`src/rtl/data_mem_responder_if.sv`:
```
// Load/store handshake bundle between the core (master) and the data-memory
// responder (slave).
//   req_valid/req_ready  : request handshake, core -> memory
//   req_we               : 1 = store, 0 = load
//   req_addr/req_wdata   : byte address and store data
//   resp_valid/resp_ready: response handshake, memory -> core
//   resp_rdata/resp_err  : load data (0 for stores/errors) and error flag
interface data_mem_responder_if #(
    parameter int unsigned Size = 32
);
    logic            req_valid;
    logic            req_ready;
    logic            req_we;
    logic [Size-1:0] req_addr;
    logic [Size-1:0] req_wdata;
    logic            resp_valid;
    logic            resp_ready;
    logic [Size-1:0] resp_rdata;
    logic            resp_err;

    modport master (
        output req_valid, req_we, req_addr, req_wdata, resp_ready,
        input  req_ready, resp_valid, resp_rdata, resp_err
    );

    modport slave (
        input  req_valid, req_we, req_addr, req_wdata, resp_ready,
        output req_ready, resp_valid, resp_rdata, resp_err
    );
endinterface

```
`src/rtl/data_mem_responder.sv`:
```
// Handshaked, multi-cycle data-memory responder with configurable wait states
// and an error response for misaligned or out-of-range accesses.
//   CLK        : clock, rising edge
//   Reset      : synchronous active-high reset; clears FSM, latches and storage
//   bus        : slave end of the load/store request/response handshake
//   test_value : low 16 bits of the storage word at TEST_ADDR
module data_mem_responder #(
    parameter int unsigned Size        = 32,
    parameter int unsigned DEPTH       = 64,
    parameter int unsigned WAIT_STATES = 2,
    parameter int unsigned TEST_ADDR   = 0
) (
    input  logic                 CLK,
    input  logic                 Reset,
    data_mem_responder_if.slave  bus,
    output logic [15:0]          test_value
);
    localparam int unsigned AW = (DEPTH > 1) ? $clog2(DEPTH) : 1;
    localparam logic [AW-1:0] TEST_IDX = AW'(TEST_ADDR / 4);

    typedef enum logic [1:0] {S_IDLE, S_WAIT, S_RESP} state_t;

    state_t          state, state_n;
    logic [3:0]      cnt, cnt_n;
    logic            lat_we;
    logic [Size-1:0] lat_addr;
    logic [Size-1:0] lat_wdata;
    logic [Size-1:0] mem [DEPTH];
    logic [Size-1:0] rdata_q;
    logic            err_q;

    logic            accept, commit, handshake;
    logic            req_ready_c, resp_valid_c;
    logic            cur_we;
    logic [Size-1:0] cur_addr, cur_wdata;
    logic            cur_legal;
    logic [AW-1:0]   cur_idx;

    // With zero wait states the commit edge is the accept edge, so the request
    // must come straight from the bus rather than from the latch.
    always_comb begin
        cur_we    = lat_we;
        cur_addr  = lat_addr;
        cur_wdata = lat_wdata;
        if (state == S_IDLE) begin
            cur_we    = bus.req_we;
            cur_addr  = bus.req_addr;
            cur_wdata = bus.req_wdata;
        end
    end

    assign cur_legal = (cur_addr[1:0] == 2'b00) && (cur_addr[Size-1:AW+2] == '0);
    assign cur_idx   = cur_addr[AW+1:2];

    always_comb begin
        state_n      = state;
        cnt_n        = cnt;
        req_ready_c  = 1'b0;
        resp_valid_c = 1'b0;
        accept       = 1'b0;
        commit       = 1'b0;
        handshake    = 1'b0;
        case (state)
            S_IDLE: begin
                req_ready_c = 1'b1;
                if (bus.req_valid) begin
                    accept = 1'b1;
                    if (WAIT_STATES == 0) begin
                        state_n = S_RESP;
                        commit  = 1'b1;
                    end else begin
                        state_n = S_WAIT;
                        cnt_n   = 4'(WAIT_STATES - 1);
                    end
                end
            end
            S_WAIT: begin
                if (cnt == '0) begin
                    state_n = S_RESP;
                    commit  = 1'b1;
                end else begin
                    cnt_n = cnt - 4'd1;
                end
            end
            S_RESP: begin
                resp_valid_c = 1'b1;
                if (bus.resp_ready) begin
                    handshake = 1'b1;
                    state_n   = S_IDLE;
                end
            end
            default: state_n = S_IDLE;
        endcase
    end

    always_ff @(posedge CLK) begin
        if (Reset) begin
            state     <= S_IDLE;
            cnt       <= '0;
            lat_we    <= 1'b0;
            lat_addr  <= '0;
            lat_wdata <= '0;
            rdata_q   <= '0;
            err_q     <= 1'b0;
            for (int unsigned i = 0; i < DEPTH; i++) begin
                mem[i] <= '0;
            end
        end else begin
            state <= state_n;
            cnt   <= cnt_n;
            if (accept) begin
                lat_we    <= bus.req_we;
                lat_addr  <= bus.req_addr;
                lat_wdata <= bus.req_wdata;
            end
            if (commit) begin
                err_q   <= ~cur_legal;
                rdata_q <= (cur_legal && !cur_we) ? mem[cur_idx] : '0;
                if (cur_legal && cur_we) begin
                    mem[cur_idx] <= cur_wdata;
                end
            end else if (handshake) begin
                rdata_q <= '0;
                err_q   <= 1'b0;
            end
        end
    end

    assign bus.req_ready  = req_ready_c;
    assign bus.resp_valid = resp_valid_c;
    assign bus.resp_rdata = rdata_q;
    assign bus.resp_err   = err_q;
    assign test_value     = mem[TEST_IDX][15:0];
endmodule

```
`src/flat_wrapper.sv`:
```
// flat-port wrapper written by rule: the top's interface ports become plain ports
module data_mem_responder_flat 
#(
    parameter int unsigned Size        = 32,
    parameter int unsigned DEPTH       = 64,
    parameter int unsigned WAIT_STATES = 2,
    parameter int unsigned TEST_ADDR   = 0
)
  (CLK, Reset, test_value, bus_req_valid, bus_req_we, bus_req_addr, bus_req_wdata, bus_resp_ready, bus_req_ready, bus_resp_valid, bus_resp_rdata, bus_resp_err);
  data_mem_responder_if #(.Size(Size)) bus_i ();
  input  logic CLK;
  input  logic Reset;
  output logic [15:0] test_value;
  input wire logic [$bits(bus_i.req_valid)-1:0] bus_req_valid;
  input wire logic [$bits(bus_i.req_we)-1:0] bus_req_we;
  input wire logic [$bits(bus_i.req_addr)-1:0] bus_req_addr;
  input wire logic [$bits(bus_i.req_wdata)-1:0] bus_req_wdata;
  input wire logic [$bits(bus_i.resp_ready)-1:0] bus_resp_ready;
  output wire logic [$bits(bus_i.req_ready)-1:0] bus_req_ready;
  output wire logic [$bits(bus_i.resp_valid)-1:0] bus_resp_valid;
  output wire logic [$bits(bus_i.resp_rdata)-1:0] bus_resp_rdata;
  output wire logic [$bits(bus_i.resp_err)-1:0] bus_resp_err;
  assign bus_i.req_valid = bus_req_valid;
  assign bus_i.req_we = bus_req_we;
  assign bus_i.req_addr = bus_req_addr;
  assign bus_i.req_wdata = bus_req_wdata;
  assign bus_i.resp_ready = bus_resp_ready;
  assign bus_req_ready = bus_i.req_ready;
  assign bus_resp_valid = bus_i.resp_valid;
  assign bus_resp_rdata = bus_i.resp_rdata;
  assign bus_resp_err = bus_i.resp_err;
  data_mem_responder #(.Size(Size), .DEPTH(DEPTH), .WAIT_STATES(WAIT_STATES), .TEST_ADDR(TEST_ADDR)) u_core (.CLK(CLK), .Reset(Reset), .bus(bus_i), .test_value(test_value));
endmodule
```
`config.mk`:
```
export PLATFORM = ihp-sg13g2
export DESIGN_NAME = data_mem_responder_flat
export DESIGN_NICKNAME = d
export VERILOG_FILES = /design/src/rtl/data_mem_responder_if.sv /design/src/rtl/data_mem_responder.sv /design/src/flat_wrapper.sv
export SDC_FILE = /design/constraint.sdc
export NUM_CORES = 2
export LEC_CHECK = 0
export ABC_CLOCK_PERIOD_IN_PS = 2500
export BUFFER_PORTS_ARGS = -buffer_cell sg13g2_buf_2
export CORE_MARGIN = 20
export CORE_UTILIZATION = 40
export CTS_BUF_LIST = sg13g2_buf_8 sg13g2_buf_16
export DETAILED_ROUTE_END_ITERATION = 10
export SLEW_MARGIN = 0
export SYNTH_ARGS = -nofsm -noshare
export SYNTH_HDL_FRONTEND = slang
export SYNTH_SLANG_ARGS = --single-unit
```
`constraint.sdc`:
```
create_clock -name CLK -period 2.5 [get_ports CLK]
set_input_delay 0.5 -clock CLK [delete_from_list [all_inputs] [get_ports CLK]]
set_output_delay 0.5 -clock CLK [all_outputs]
set_load 0.01 [all_outputs]
```
==> run summary <==
Layout overhead on the synthesized area - 22.6%
Outcome - complete, but fails checks
Vertical die dimension - 746 µm
Largest net degree at the start of global routing - 17
WL final - 577,000 µm
Kind of start point of the critical path - register
Num tapcells - 0
Vias - 93,500
MaxCap Viol Count - 0
Period utilization - 102%
Synth Register Bits - 2,152
Initial cell density of the core - 40.2%
Drt drc - 0
Post-layout worst setup margin - -0.0517 ns
Antenna violations before repair - 12
Violated checks - max-fanout violations, negative setup slack
Clock insertion delay at the later pin of the skew report - 0.47 ns
Warning count from the yosys run - 1
Type of the setup path with the least slack - reg -> reg
Unrepaired setup endpoints after global routing - true
Pwr per Cell Area - 356 nW/µm²
Final hold violation count - 0
Slew of the pin with the lowest slew margin - 0.749 ns
Core Area - 496,000 µm²
Count of endpoints failing setup in the final report - 2
Number of design-rule violations left by the first detailed-router iteration - 7,473
Seq pwr share - 53.8%
Number of max-fanout violations in the final report - 1
Critical Path AT - 2.89 ns
Clock buffers created by TritonCTS - 350
Clock-pin slew on the worst setup and hold paths - 0.03 ns
Worst supply voltage drop on vdd - 21.4 mV
Input/output buffers - 119
Area used by multi-input combinational logic - 74,300 µm²
I/O pin cnt - 120
Proportion of synthesized chip area in sequential cells - 52.9%
Placement Rows - 186
Number of pins with negative max-slew slack in the final report - 0
First-pass GRT wire length - 802,000 µm
Worst clock skew - 0.0179 ns
Total leakage power - 17,400 nW
Power spent charging and discharging nets - 15.4 mW
Mean instance size in the synthesized netlist - 19.6 µm²
Number of global-route vias before repair - 92,000
TritonCTS clock tree - done
Crit path max fanout - 8
Die X-Extent - 746 µm
Most frequent standard cell in the layout excluding fill and tap cells - sg13g2_o21ai_1
CTS max path bufs - 4
Final period demand of the worst path - 2.55 ns
Internal power - 71.6 mW
Filler cells - 27,600
WP data required - 2.84 ns
Fmax - 392 MHz
Area enclosed by the die boundary - 556,000 µm²
Global-route usage over all layers - 12.8%
Fraction of final layout cells with drive strength greater than 1 - 13.9%
H-tree depth - 6
1st-pass router iterations - 5
Register area - 105,000 µm²
Fraction of power consumed by combinational cells - 7.0%
Gate count of the mapped netlist - 10,200
Critical Path End Type - register
Cell area after technology mapping - 199,000 µm²
Setup TNS - -0.0544 ns
Per-cell via count in the routed design - 6.66
Synth cell types - 38
Switching share of power - 17.7%
Final antenna-violating net count - 0
Routed length per instance - 41.1 µm
Clock network fraction of total power - 39.2%
HPWL after detailed placement - 446,000 µm
Final net count - 14,100
CTS Root Cell - sg13g2_buf_16
Residual overflow from global routing - 0
Highest-count cells in the layout ignoring fill and taps - 2,176 x sg13g2_o21ai_1, 2,152 x sg13g2_tiehi, 2,150 x sg13g2_dfrbpq_1
# clock sinks - 2,152
Global placer's final weighted congestion - 0.539
Class of the most critical hold timing path - in -> reg
Primary flip-flop cell chosen by synthesis mapping - sg13g2_dfrbpq_1
Worst hold margin - 0.209 ns
Slew headroom - 70.1%
## cell families (layout without fill, tap and decap cells)
group,Yosys count,count (layout),share of synthesized area (%)
buf+inv,1366,3062,9.89
mux,442,442,4.02
simple gates,3055,3055,17.8
flops,2152,2152,52.9
other cells,1,2157,0.00364
compound gates,3172,3172,15.4
## path summary, 6_finish.rpt
path              depth (start not counted)                  endpoint         startpoint  slack, ns
setup / recovery                         13  u_core.bus.resp_rdata[1]    u_core.state[0]      -0.05
hold / removal                            3        u_core.lat_addr[1]    bus_req_addr[1]       0.21
setup reg to reg                         13  u_core.bus.resp_rdata[1]    u_core.state[0]      -0.05
hold reg to reg                           2         u_core.mem[0][19]  u_core.mem[0][19]       0.29
## synthesized netlist by cell type (115+ instances only)
master,instances,area [µm²]
sg13g2_a21oi_1,122,1110
sg13g2_a22oi_1,759,8230
sg13g2_and2_1,115,1040
sg13g2_buf_1,487,3530
sg13g2_buf_2,131,1190
sg13g2_buf_4,248,3600
sg13g2_buf_8,458,10800
sg13g2_dfrbpq_1,2152,105000
sg13g2_mux2_1,442,8020
sg13g2_nand2_1,339,2460
sg13g2_nand3_1,158,1430
sg13g2_nand3b_1,2048,26000
sg13g2_nand4_1,141,1530
sg13g2_o21ai_1,2176,19700
## metal layers
layer,track usage [%],up-vias,wire (µm)
Metal4,0.925,140,37800
Metal5,0.0992,-,2510
Metal3,22.7,4046,278000
Metal2,28.1,44700,259000
Metal1,-,44600,-
## worst max-delay path, cell delays in order, from the launching register on
cell,delay [ns]
sg13g2_dfrbpq_2,0.20
sg13g2_or2_2,0.20
sg13g2_buf_1,0.13
sg13g2_mux2_2,0.21
sg13g2_and2_2,0.11
sg13g2_buf_8,0.10
sg13g2_buf_8,0.10
sg13g2_a221oi_1,0.15
sg13g2_nand4_1,0.31
sg13g2_buf_4,0.16
sg13g2_a22oi_1,0.34
sg13g2_buf_8,0.18
sg13g2_and4_1,0.16
sg13g2_o21ai_1,0.05
## flip-flops by register name (all words and copies together) (netlist names)
name                   flops
u_core.mem              2048
u_core.bus.resp_rdata     32
u_core.lat_addr           32
u_core.lat_wdata          32
u_core.cnt                 4
u_core.state               2
u_core.bus.resp_err        1
u_core.lat_we              1
## what timing repair did
item,in CTS,in global routing
resized for setup,34,85
pin swaps,20,55
setup buffers,19,37
hold buffers,2,11
setup endpoints to repair,104,390
hold endpoints to repair,2,11
## cell type report
type	instances	area share (%)
Antenna cell	5	0.0111
Sequential cell	2152	43.1
Timing Repair Buffer	2640	12.8
Multi-Input combinational cell	6669	30.4
Clock buffer	389	7.22
Inverter	33	0.0787
Tie cell	2152	6.39
## metrics by stage
stage	std cells	power [mW]	setup slack [ns]	util, %	instance area, µm²
after CTS	14000	86.5	-0.0644	49.1	243000
after global placement	13600	52.9	-0.413	45.4	225000
final	14000	87.0	-0.0517	49.3	244000
after floorplan	12300	50.4	0.645	-	215000
after global routing	14000	88.4	-0.149	49.3	244000
after detailed placement	13600	52.9	-0.441	45.4	225000
## power groups by stage
| stage | sequential [mW] | combinational, mW | clock [mW] |
|---|---|---|---|
| 2_1_floorplan | 47.1 | 3.22 | 0 |
| 3_3_place_gp | 47.1 | 5.75 | 0 |
| 3_5_place_dp | 47.1 | 5.74 | 0 |
| 4_1_cts | 46.8 | 5.81 | 33.9 |
| 5_1_grt | 46.8 | 6.40 | 35.2 |
| 6_report | 46.8 | 6.08 | 34.1 |
Power figures use the tool's default switching activity.
